$ cat src/rtl/ram_pkg.sv
// Shared types and defaults for the data-RAM arbiter and its round-robin picker.
package ram_pkg;

   localparam int unsigned RAM_ADDR_W = 16;
   localparam int unsigned RAM_DATA_W = 24;

   typedef logic [RAM_ADDR_W-1:0] ram_addr_t;
   typedef logic [RAM_DATA_W-1:0] ram_word_t;

   typedef enum logic [1:0] {
      IDLE,
      ACCESS,
      RD_WAIT
   } arb_state_t;

   function automatic int unsigned idx_width(input int unsigned n);
      return (n > 1) ? $clog2(n) : 1;
   endfunction

endpackage

$ cat src/rtl/rr_picker.sv
// Combinational round-robin picker: first set request at or above rr_ptr_i, wrapping.
module rr_picker
   import ram_pkg::*;
#(
   parameter int unsigned NUM_REQ = 2,
   parameter int unsigned IDX_W   = idx_width(NUM_REQ)
) (
   input  logic [NUM_REQ-1:0] req_i,
   input  logic [IDX_W-1:0]   rr_ptr_i,
   output logic [NUM_REQ-1:0] win_oh_o,
   output logic [IDX_W-1:0]   win_idx_o,
   output logic               valid_o
);

   always_comb begin
      int unsigned j;
      win_oh_o  = '0;
      win_idx_o = '0;
      valid_o   = 1'b0;
      j         = 0;
      for (int unsigned k = 0; k < NUM_REQ; k++) begin
         j = (32'(rr_ptr_i) + k) % NUM_REQ;
         if (!valid_o && req_i[IDX_W'(j)]) begin
            valid_o                 = 1'b1;
            win_idx_o               = IDX_W'(j);
            win_oh_o[IDX_W'(j)]     = 1'b1;
         end
      end
   end

endmodule

$ cat src/rtl/ram_arbiter.sv
// Round-robin arbiter owning the single-port data RAM; sequences each access
// through IDLE -> ACCESS (-> RD_WAIT for reads) and returns read data per requester.
module ram_arbiter
   import ram_pkg::*;
#(
   parameter int unsigned NUM_REQ = 2,
   parameter int unsigned ADDR_W  = RAM_ADDR_W,
   parameter int unsigned DATA_W  = RAM_DATA_W,
   parameter int unsigned RD_LAT  = 1
) (
   input  logic                      clk,
   input  logic                      rst,
   input  logic [NUM_REQ-1:0]        req,
   input  logic [NUM_REQ-1:0]        req_we,
   input  logic [NUM_REQ*ADDR_W-1:0] req_addr,
   input  logic [NUM_REQ*DATA_W-1:0] req_wd,
   output logic [NUM_REQ-1:0]        gnt,
   output logic [NUM_REQ-1:0]        rvalid,
   output logic [DATA_W-1:0]         rdata,
   output logic                      busy,
   output logic [ADDR_W-1:0]         ram_addr,
   output logic [DATA_W-1:0]         ram_wd,
   output logic                      ram_we,
   input  logic [DATA_W-1:0]         ram_rd
);

   localparam int unsigned IDX_W = idx_width(NUM_REQ);
   localparam int unsigned CNT_W = 2;

   arb_state_t          state_q;
   logic [IDX_W-1:0]    rr_ptr_q, rr_ptr_d;
   logic [NUM_REQ-1:0]  win_oh_q, rvalid_q;
   logic                we_q, ram_we_q;
   logic [CNT_W-1:0]    lat_cnt_q;
   logic [ADDR_W-1:0]   ram_addr_q;
   logic [DATA_W-1:0]   ram_wd_q, rdata_q;

   logic [NUM_REQ-1:0]  pick_oh;
   logic [IDX_W-1:0]    pick_idx;
   logic                pick_any, sel_we;
   logic [ADDR_W-1:0]   sel_addr;
   logic [DATA_W-1:0]   sel_wd;

   rr_picker #(
      .NUM_REQ (NUM_REQ),
      .IDX_W   (IDX_W)
   ) u_picker (
      .req_i     (req),
      .rr_ptr_i  (rr_ptr_q),
      .win_oh_o  (pick_oh),
      .win_idx_o (pick_idx),
      .valid_o   (pick_any)
   );

   always_comb begin
      sel_addr = '0;
      sel_wd   = '0;
      sel_we   = |(req_we & pick_oh);
      for (int unsigned i = 0; i < NUM_REQ; i++) begin
         if (pick_oh[i]) begin
            sel_addr = req_addr[i*ADDR_W +: ADDR_W];
            sel_wd   = req_wd[i*DATA_W +: DATA_W];
         end
      end
      rr_ptr_d = (pick_idx == IDX_W'(NUM_REQ-1)) ? '0 : pick_idx + IDX_W'(1);
   end

   // The RAM address/data registers double as the request latch, so the
   // requester may change its payload as soon as the grant cycle ends.
   always_ff @(posedge clk or posedge rst) begin
      if (rst) begin
         state_q    <= IDLE;
         rr_ptr_q   <= '0;
         win_oh_q   <= '0;
         we_q       <= 1'b0;
         ram_we_q   <= 1'b0;
         lat_cnt_q  <= '0;
         ram_addr_q <= '0;
         ram_wd_q   <= '0;
         rdata_q    <= '0;
         rvalid_q   <= '0;
      end else begin
         case (state_q)
            IDLE: begin
               if (pick_any) begin
                  win_oh_q   <= pick_oh;
                  we_q       <= sel_we;
                  ram_we_q   <= sel_we;
                  ram_addr_q <= sel_addr;
                  ram_wd_q   <= sel_wd;
                  rr_ptr_q   <= rr_ptr_d;
                  state_q    <= ACCESS;
               end
            end
            ACCESS: begin
               ram_we_q <= 1'b0;
               if (we_q) begin
                  state_q <= IDLE;
               end else begin
                  lat_cnt_q <= CNT_W'(RD_LAT - 1);
                  state_q   <= RD_WAIT;
               end
            end
            RD_WAIT: begin
               // A non-zero rvalid_q marks the extra return cycle before IDLE.
               if (|rvalid_q) begin
                  rvalid_q <= '0;
                  state_q  <= IDLE;
               end else if (lat_cnt_q == '0) begin
                  rdata_q  <= ram_rd;
                  rvalid_q <= win_oh_q;
               end else begin
                  lat_cnt_q <= lat_cnt_q - CNT_W'(1);
               end
            end
            default: state_q <= IDLE;
         endcase
      end
   end

   assign gnt      = (state_q == IDLE && !rst) ? pick_oh : '0;
   assign rvalid   = rvalid_q;
   assign rdata    = rdata_q;
   assign busy     = (state_q != IDLE);
   assign ram_addr = ram_addr_q;
   assign ram_wd   = ram_wd_q;
   assign ram_we   = ram_we_q;

endmodule
$ cat config.mk
export PLATFORM = asap7
export DESIGN_NAME = ram_arbiter
export DESIGN_NICKNAME = d
export VERILOG_FILES = /design/src/rtl/ram_pkg.sv /design/src/rtl/rr_picker.sv /design/src/rtl/ram_arbiter.sv
export SDC_FILE = /design/constraint.sdc
export NUM_CORES = 1
export LEC_CHECK = 0
export ABC_AREA = 1
export ABC_CLOCK_PERIOD_IN_PS = 290
export BUFFER_PORTS_ARGS = -buffer_cell BUFx2_ASAP7_75t_R
export CAP_MARGIN = 20
export CORE_MARGIN = 1
export CORE_UTILIZATION = 40
export CORNER = BC
export DETAILED_ROUTE_END_ITERATION = 6
export PLACE_DENSITY_LB_ADDON = 0.2
export SLEW_MARGIN = 40
export SYNTH_ARGS = -nofsm -noshare
export SYNTH_HDL_FRONTEND = slang
export SYNTH_HIERARCHICAL = 1
export SYNTH_MINIMUM_KEEP_SIZE = 0
export SYNTH_SLANG_ARGS = --single-unit
$ cat constraint.sdc
# times in ps, capacitances in fF
create_clock -name clk -period 290 [get_ports clk]
set_clock_uncertainty 15 [all_clocks]
set_input_delay 29 -clock clk [delete_from_list [all_inputs] [get_ports clk]]
set_output_delay 29 -clock clk [all_outputs]
set_load 1 [all_outputs]
==> out/metrics.yaml, run 1 <==
worst_setup_path:
  critical_path_class: "reg2reg"
  required_ps: 307
  r2r-end: "ram_wd[10]"
  r2r_slack_ps: 53
  worstSetupEndpointType: "flip-flop"
  cp.arrival_ps: 254
  cp-start-kind: "flip-flop"
  worstPathMaxFanout: 40
  crit_path_start: "rr_ptr_q"
  r2r-start: "rr_ptr_q"
  reg2reg_depth: 8
outcome:
  outcome: "finished clean"
timing:
  hold_viol: 0
  rsz0062_at_grt: "false"
  period_minus_slack_ps: 236.9
  max_freq_ghz: 4.221
  post-route-period-util: 0.8170
  relSlewSlack: 0.5996
  tns_ps: 0
  worstMarginPinSlew_ps: 128.1
  setup_viol: 0
  drv_slew: 0
cells_and_area:
  nets: 1002
  layout_common_cells: "BUFx2, INVx1, DFFASRHQNx1, TIEHIx1, NOR2x1"
  layout-drive-gt1-share: 0.4137
  area_growth_pct: 46.74
  n_fill_cell: 818
  antenna_cells: 0
  final_common_cell: "BUFx2"
detailed_routing:
  drtAntennaViolNets: 0
  vias: 5307
  vias_per_cell: 5.404
  drc: 0
  routed-wl-m3_um: 629
  m2_length_um: 526
  routed_wl_um: 1419
  wl_m4_um: 177
  drt_iter0_drc: 89
  firstDrtPassIters: 4
  wl_per_cell_um: 1.445
floorplanning:
  fp-row-count: 45
  core_um2: 150.9
  die_area_um2: 209.8
  initial_core_util: 0.4132
  io_pins: 180
  die_x_um: 14.49
  chipHeight_um: 14.49
placed_design:
  place.gp.congestion: 0.5626
  port_buffers: 179
  dp_hpwl_um: 1016
power_and_ir_drop:
  p_leak_nw: 40.47
  max-vdd-ir-drop_mv: 5.837
  finalPower_w: 0.002051
  powerDensity_nw_per_um2: 22410
logic_synthesis:
  syn_area_um2: 62.36
  ys_seq_area_frac: 0.4559
  syn_inst: 494
  ys_ff_latch: 75
  ys_warn_count: 33
  synth_top_area_share: 0.4559
  synth_area_leader_cell: "DFFASRHQNx1"
  synth_cell_types: 21
  synthTopCellsByArea: "DFFASRHQNx1, INVx1, OAI22x1, NOR2x1, AO21x1"
  avgSynthCellArea_um2: 0.1262
grt:
  grt_pass1_wl_um: 2321
  grt_max_degree: 46
  grtUsageTotal: 0.08421
  grt_busiest_layer: "M2"
  m4_usage: 0.04036
  grt_pass1_vias: 5223
  grtUsagem3: 0.1519
  overflow: 0
  use_m2: 0.1843
cts:
  clk_pin_slew_ps: 16
  cts_tree: "built"
  clock_latency_ps: 46
  cts_resized: 0
  cts.sinks: 75
  clk_path_buf_depth: 2
  htreeDepth: 3
  root_buffer: "BUFx4"
  numCtsBuffers: 9
job:
  maxCapViolCount: 0
hold_path:
  worstHoldPathCells: 5
  min_to: "ram_wd[16]"
  worst_hold_path_type: "in2reg"
  worst_hold_startpoint: "req_wd[40]"
-- registers in the layout, indices dropped and copies added (netlist names) --
name / flops
ram_wd: 24
rdata: 24
ram_addr: 16
lat_cnt_q: 2
rvalid: 2
state_q: 2
win_oh_q: 2
ram_we: 1
rr_ptr_q: 1
we_q: 1
-- how the worst max path moves through the flow --
stage / endpoint / slack [ps]
final: ram_wd[10] / 53
after global routing: ram_wd[11] / 46
after CTS: ram_wd[13] / 58
after detailed placement: ram_wd[21] / 72
after global placement: ram_addr[12] / 75
after floorplan: gnt[0] / 20
-- through the flow --
stage	hold WS, ps	util	instances	worst slack (ps)	instance area, um^2
2_1_floorplan	14.59	-	568	20.31	65.60
3_3_place_gp	23.14	0.5256	822	75.32	79.32
3_5_place_dp	23.56	0.5256	822	72.07	79.32
4_1_cts	0.09479	0.6040	977	57.57	91.14
5_1_grt	0.1378	0.6064	982	46.28	91.50
6_report	2.951	0.6064	982	53.08	91.50
-- synth_stat cells (all sizes together) --
library cell	number
AND3	3
INV	184
AOI21	3
NAND2	36
NAND3	3
OAI22	42
TIEHI	1
AO22	1
BUF	24
AO21	43
NOR2	47
OAI21	28
DFFASRHQN	75
AND2	2
OA21	2
-- critical path, cell delays in order, from the launching register on --
cell,delay (ps)
DFFASRHQNx1,40
INVx1,14
INVx1,9
AOI21x1,18
INVx2,12
BUFx3,45
OAI22x1,23
BUFx2,18
AO21x1,12
-- cell families after synthesis --
| family | after synthesis | share of synthesized area |
|---|---|---|
| AND/OR/NAND/NOR | 91 | 0.1405 |
| buffers and inverters | 208 | 0.1810 |
| AO/OA/AOI/OAI | 119 | 0.2219 |
| other | 1 | 0.0007014 |
| flip-flops | 75 | 0.4559 |
-- cell type report --
class                           instances  area [um^2]  area share
Inverter                              184        8.121     0.08875
Tie cell                               75        3.281     0.03585
Multi-Input combinational cell        210        22.67      0.2478
Sequential cell                        75        28.43      0.3107
Tap cell                               90        2.624     0.02868
Timing Repair Buffer                  337        25.05      0.2737
Clock buffer                           11        1.327     0.01450
-- routing by layer --
metal / vias up / part of all wire
M1: 2160 / -
M4: 81 / 0.12
M2: 2727 / 0.37
M3: 339 / 0.44
M6: 0 / 0
M5: 0 / 0.060
M7: - / 0
-- repair_timing --
| action | CTS | global route |
|---|---|---|
| setup buffers | 0 | 0 |
| endpoints found under the setup margin | 0 | 0 |
| hold endpoints to repair | 101 | 5 |
| hold buffers | 144 | 5 |
-- where the power goes --
group | switching, W | internal (W)
clock | 0.000119 | 0.000113
sequential | 0.000110 | 0.000610
combinational | 0.000591 | 0.000507
total | 0.000821 | 0.00123
(Power assumes the default switching activity.)
==> inputs of run 2 (changes only) <==
--- a/config.mk
+++ b/config.mk
@@ -6,7 +6,7 @@
 export NUM_CORES = 1
 export LEC_CHECK = 0
 export ABC_AREA = 1
-export ABC_CLOCK_PERIOD_IN_PS = 290
+export ABC_CLOCK_PERIOD_IN_PS = 200
 export BUFFER_PORTS_ARGS = -buffer_cell BUFx2_ASAP7_75t_R
 export CAP_MARGIN = 20
 export CORE_MARGIN = 1
==> constraint.sdc (replaced) <==
# times in ps, capacitances in fF
create_clock -name clk -period 200 [get_ports clk]
set_clock_uncertainty 15 [all_clocks]
set_input_delay 20 -clock clk [delete_from_list [all_inputs] [get_ports clk]]
set_output_delay 20 -clock clk [all_outputs]
set_load 1 [all_outputs]
==> out/metrics.yaml, run 2 (synthesis gave the netlist of run 1 again) <==
outcome:
  outcome: "finished clean"  # unchanged
timing:
  hold_viol: 0  # unchanged
  setup_viol: 0  # unchanged
  period_minus_slack_ps: 195.8  # was 236.9 ps
  rsz0062_at_grt: "false"  # unchanged
  drv_slew: 0  # unchanged
  post-route-period-util: 0.9790  # was 0.8170
  max_freq_ghz: 5.107  # was 4.221 GHz
  tns_ps: 0  # unchanged
  worstMarginPinSlew_ps: 120.0  # was 128.1 ps
  relSlewSlack: 0.6251  # was 0.5996
cts:
  htreeDepth: 3  # unchanged
  numCtsBuffers: 9  # unchanged
  clk_path_buf_depth: 2  # unchanged
  clock_latency_ps: 48  # was 46 ps
  clk_pin_slew_ps: 18  # was 16 ps
  cts.sinks: 75  # unchanged
  root_buffer: "BUFx4"  # unchanged
  cts_tree: "built"  # unchanged
detailed_routing:
  drc: 0  # unchanged
  vias: 5970  # was 5,307
  drtAntennaViolNets: 0  # unchanged
  routed_wl_um: 1670  # was 1419 um
  wl_per_cell_um: 1.528  # was 1.445 um
  drt_iter0_drc: 96  # was 89
  m2_length_um: 579  # was 526 um
  wl_m4_um: 198  # was 177 um
  vias_per_cell: 5.462  # was 5.404
  firstDrtPassIters: 4  # unchanged
  routed-wl-m3_um: 812  # was 629 um
grt:
  grtUsageTotal: 0.09265  # was 0.08421
  grt_max_degree: 75  # was 46
  grt_pass1_wl_um: 2542  # was 2321 um
  overflow: 0  # unchanged
  grt_pass1_vias: 5533  # was 5,223
cells_and_area:
  layout_common_cells: "BUFx2, INVx1, DFFASRHQNx1, TIEHIx1, NOR2x1"  # unchanged
  nets: 1108  # was 1,002
  final_common_cell: "BUFx2"  # unchanged
  area_growth_pct: 60.88  # was 46.74%
  antenna_cells: 0  # unchanged
  layout-drive-gt1-share: 0.4796  # was 0.4137
  layout.cells.non_filler: 1093  # was 982
  finalInstanceArea_um2: 100.3  # was 91.50 um^2
worst_setup_path:
  worstPathMaxFanout: 27  # was 40
  cp-start-kind: "flip-flop"  # unchanged
  cp.arrival_ps: 215  # was 254 ps
  worstSetupEndpointType: "flip-flop"  # unchanged
  required_ps: 219  # was 307 ps
  critical_path_class: "reg2reg"  # unchanged
floorplanning:
  initial_core_util: 0.4132  # unchanged
  die_area_um2: 209.8  # unchanged
  die_x_um: 14.49  # unchanged
  io_pins: 180  # unchanged
  chipHeight_um: 14.49  # unchanged
  fp-row-count: 45  # unchanged
  core_um2: 150.9  # unchanged
placed_design:
  dp_hpwl_um: 1083  # was 1016 um
  port_buffers: 179  # unchanged
  place.gp.congestion: 0.5518  # was 0.5626
  dpl_cell_area_um2: 80.25  # was 79.32 um^2
  dp_cells: 830  # was 822
power_and_ir_drop:
  powerDensity_nw_per_um2: 31230  # was 22,410 nW/um^2
  max-vdd-ir-drop_mv: 8.318  # was 5.837 mV
  p_leak_nw: 46.38  # was 40.47 nW
job:
  maxCapViolCount: 0  # unchanged
hold_path:
  worst_hold_path_type: "in2reg"  # unchanged
run 2: stage by stage:
step                worst slack, ps  total power, W  utilization  hold slack, ps
floorplan                     10.22        0.002252            -           5.591
global placement              15.10        0.002580       0.5318           13.13
detailed placement            13.00        0.002599       0.5318           13.26
CTS                           4.087        0.003108       0.6300          -20.51
global route                 0.2617        0.003259       0.6648          0.4867
finish                        4.195        0.003133       0.6648           2.727
run 2: final timing paths:
path | start | to | slack, ps | depth (start not counted)
max | rr_ptr_q | ram_wd[20] | 4 | 8
min | ram_rd[5] | rdata[5] | 3 | 6
max reg2reg | rr_ptr_q | ram_wd[20] | 4 | 8
min reg2reg | win_oh_q[0] | rvalid[0] | 24 | 1
max in group asynchronous | rst | ram_wd[22] | 106 | 6
min in group asynchronous | rst | ram_wd[0] | 9 | 6
run 2: layout make-up:
| type | count | area [um^2] |
|---|---|---|
| tie cells | 75 | 3.281 |
| repair buffers | 443 | 33.23 |
| flip-flops and latches | 75 | 28.43 |
| fillers | 745 | 50.58 |
| well taps | 90 | 2.624 |
| inverters | 184 | 8.136 |
| clock buffers | 16 | 1.954 |
| multi-input cells | 210 | 22.67 |
run 2: metal layers:
metal | vias to the layer above | track usage | share of wire
M6 | 0 | 0 | 0
M1 | 2377 | - | -
M7 | - | 0 | 0
M4 | 89 | 0.03697 | 0.12
M2 | 3087 | 0.1975 | 0.35
M3 | 417 | 0.1823 | 0.49
M5 | 0 | 0.03831 | 0.047
run 2: critical path, cell delays in order, from the launching register on:
cell and delay [ps]:
DFFASRHQNx1 44, INVx2 11, INVx1 8, AOI21x1 13, BUFx6f 15, INVx2 8, BUFx6f 21, OAI22x1 17
AO21x1 16
run 2: what timing repair did:
| action | 4_1_cts | 5_1_grt |
|---|---|---|
| resized for setup | 0 | 1 |
| hold buffers | 172 | 72 |
| setup buffers | 3 | 0 |
| endpoints found under the setup margin | 2 | 2 |
| pin swaps | 1 | 0 |
| hold endpoints to repair | 142 | 36 |
run 2: power breakdown:
group	leakage, nW	internal, W	switching, W	total (W)
clock	1.58	0.000238	0.000187	0.000425
sequential	8.39	0.000884	0.000157	0.00104
combinational	36.4	0.000779	0.000888	0.00167
total	46.4	0.00190	0.00123	0.00313
==> inputs of run 3 (changes only) <==
--- a/config.mk
+++ b/config.mk
@@ -13,6 +13,7 @@
 export CORE_UTILIZATION = 40
 export CORNER = BC
 export DETAILED_ROUTE_END_ITERATION = 6
+export HOLD_SLACK_MARGIN = 5.0
 export PLACE_DENSITY_LB_ADDON = 0.2
 export SLEW_MARGIN = 40
 export SYNTH_ARGS = -nofsm -noshare
==> out/metrics.yaml, run 3 (synthesis gave the netlist of run 1 again) <==
timing:
  setup_viol: 0  # unchanged
  max_freq_ghz: 5.058  # was 5.107 GHz
  period_minus_slack_ps: 197.7  # was 195.8 ps
  rsz0062_at_grt: "true"  # was false
  worstMarginPinSlew_ps: 120.8  # was 120.0 ps
  post-route-period-util: 0.9886  # was 0.9790
  relSlewSlack: 0.6224  # was 0.6251
  tns_ps: 0  # unchanged
  drv_slew: 0  # unchanged
  hold_viol: 0  # unchanged
cts:
  cts_tree: "built"  # unchanged
  clk_path_buf_depth: 2  # unchanged
  clk_pin_slew_ps: 17  # was 18 ps
  clock_latency_ps: 48  # about the same
  root_buffer: "BUFx4"  # unchanged
  numCtsBuffers: 9  # unchanged
  htreeDepth: 3  # unchanged
  cts.sinks: 75  # unchanged
cells_and_area:
  regArea_um2: 28.43  # unchanged
  final_common_cell: "BUFx2"  # unchanged
  layout-drive-gt1-share: 0.5255  # was 0.4796
  antenna_cells: 0  # unchanged
  post-route-util: 0.7144  # was 0.6648
  multi_input_area_um2: 22.73  # was 22.67 um^2
  nets: 1203  # was 1,108
  layout.cells.non_filler: 1188  # was 1,093
  n_fill_cell: 686  # was 745
  area_growth_pct: 72.88  # was 60.88%
  layout_common_cells: "BUFx2, INVx1, DFFASRHQNx1, TIEHIx1, NOR2x1"  # unchanged
placed_design:
  dp_cells: 830  # unchanged
  dp_hpwl_um: 1083  # unchanged
  place.gp.congestion: 0.5518  # unchanged
  port_buffers: 179  # unchanged
power_and_ir_drop:
  max-vdd-ir-drop_mv: 8.039  # was 8.318 mV
  power_frac_seq: 0.309  # was 0.332
  combPwrFrac: 0.565  # was 0.532
  p_clk_frac: 0.126  # was 0.136
  power_switching_w: 0.001310  # was 0.001232 W
  p_int_w: 0.002077  # was 0.001901 W
  swShare: 0.3868  # was 0.3932
  p_leak_nw: 52.19  # was 46.38 nW
  powerDensity_nw_per_um2: 31420  # was 31,230 nW/um^2
detailed_routing:
  wl_per_cell_um: 1.618  # was 1.528 um
  firstDrtPassIters: 4  # unchanged
  vias_per_cell: 5.478  # was 5.462
  vias: 6508  # was 5,970
  drtAntennaViolNets: 0  # unchanged
  drt_iter0_drc: 127  # was 96
  routed_wl_um: 1922  # was 1670 um
  drc: 0  # unchanged
outcome:
  outcome: "finished clean"  # unchanged
worst_setup_path:
  required_ps: 218  # was 219 ps
  worstSetupEndpointType: "flip-flop"  # unchanged
  critical_path_class: "reg2reg"  # unchanged
  worstPathMaxFanout: 11  # was 27
  cp-start-kind: "flip-flop"  # unchanged
  cp.arrival_ps: 216  # was 215 ps
grt:
  grt_max_degree: 75  # unchanged
  grtUsagem3: 0.1806  # was 0.1823
  grtUsageTotal: 0.09156  # was 0.09265
  grt_busiest_layer: "M2"  # unchanged
  grt_pass1_wl_um: 2507  # was 2542 um
  grt_pass1_vias: 5519  # was 5,533
  use_m2: 0.1948  # was 0.1975
  overflow: 0  # unchanged
  m4_usage: 0.03734  # was 0.03697
job:
  maxCapViolCount: 0  # unchanged
floorplanning:
  initial_core_util: 0.4132  # unchanged
  die_x_um: 14.49  # unchanged
  io_pins: 180  # unchanged
  fp-row-count: 45  # unchanged
  die_area_um2: 209.8  # unchanged
  chipHeight_um: 14.49  # unchanged
  core_um2: 150.9  # unchanged
hold_path:
  worst_hold_path_type: "in2reg"  # unchanged
[run 3: per-stage QoR]
stage                     power (W)  hold slack [ps]  setup slack (ps)  cell area, um^2
after floorplan            0.002252            5.591             10.22            65.61
after global placement     0.002580            13.13             15.10            80.25
after detailed placement   0.002599            13.26             13.00            80.25
after CTS                  0.003224           -21.24             1.597            94.99
after global routing       0.003511            4.709            -1.813            107.8
final                      0.003387            6.236             2.278            107.8
[run 3: area by class of cell]
cell class | instances | share of cell area
Clock buffer | 16 | 0.01812
Inverter | 184 | 0.07547
Multi-Input combinational cell | 210 | 0.2108
Sequential cell | 75 | 0.2637
Tap cell | 90 | 0.02434
Tie cell | 75 | 0.03043
Timing Repair Buffer | 538 | 0.3771
[run 3: power by group through the flow]
stage               clock network, W  logic, W  registers, W
global placement                   0   0.00153       0.00105
finish                      0.000426   0.00192       0.00105
global route                0.000449   0.00200       0.00106
floorplan                          0   0.00121       0.00104
detailed placement                 0   0.00155       0.00105
CTS                         0.000433   0.00175       0.00104
[run 3: worst max-delay path, stage by stage, from the launching register on]
cell,delay (ps)
DFFASRHQNx1,44
BUFx3,17
INVx2,6
NAND2x2,13
NOR2x2,11
NAND2x2,19
BUFx6f,23
NAND2x1,11
OAI21x1,7
BUFx2,14
[run 3: worst paths after layout]
kind	end	depth (start not counted)	from	slack [ps]
min in group asynchronous	ram_wd[0]	6	rst	8
worst min-delay path	ram_addr[10]	6	req_addr[10]	6
worst max register to register	rdata[3]	9	state_q[1]	2
max in group asynchronous	ram_wd[21]	6	rst	107
worst min register to register	rvalid[0]	1	win_oh_q[0]	24
worst max-delay path	rdata[3]	9	state_q[1]	2
[run 3: repair_timing]
item | 4_1_cts | 5_1_grt
gates resized for setup | 0 | 7
endpoints found under the setup margin | 2 | 15
hold buffers | 171 | 159
hold endpoints to repair | 142 | 44
pin swaps | 1 | 1
setup buffers | 3 | 9
[run 3: per-layer routing]
layer  vias to the layer above  share of wire  routed length, um
M4                          99           0.12                225
M5                           0          0.052                100
M6                           0              0                  0
M2                        3341           0.32                611
M1                        2567              -                  -
M3                         501           0.51                984
M7                           -              0                  0
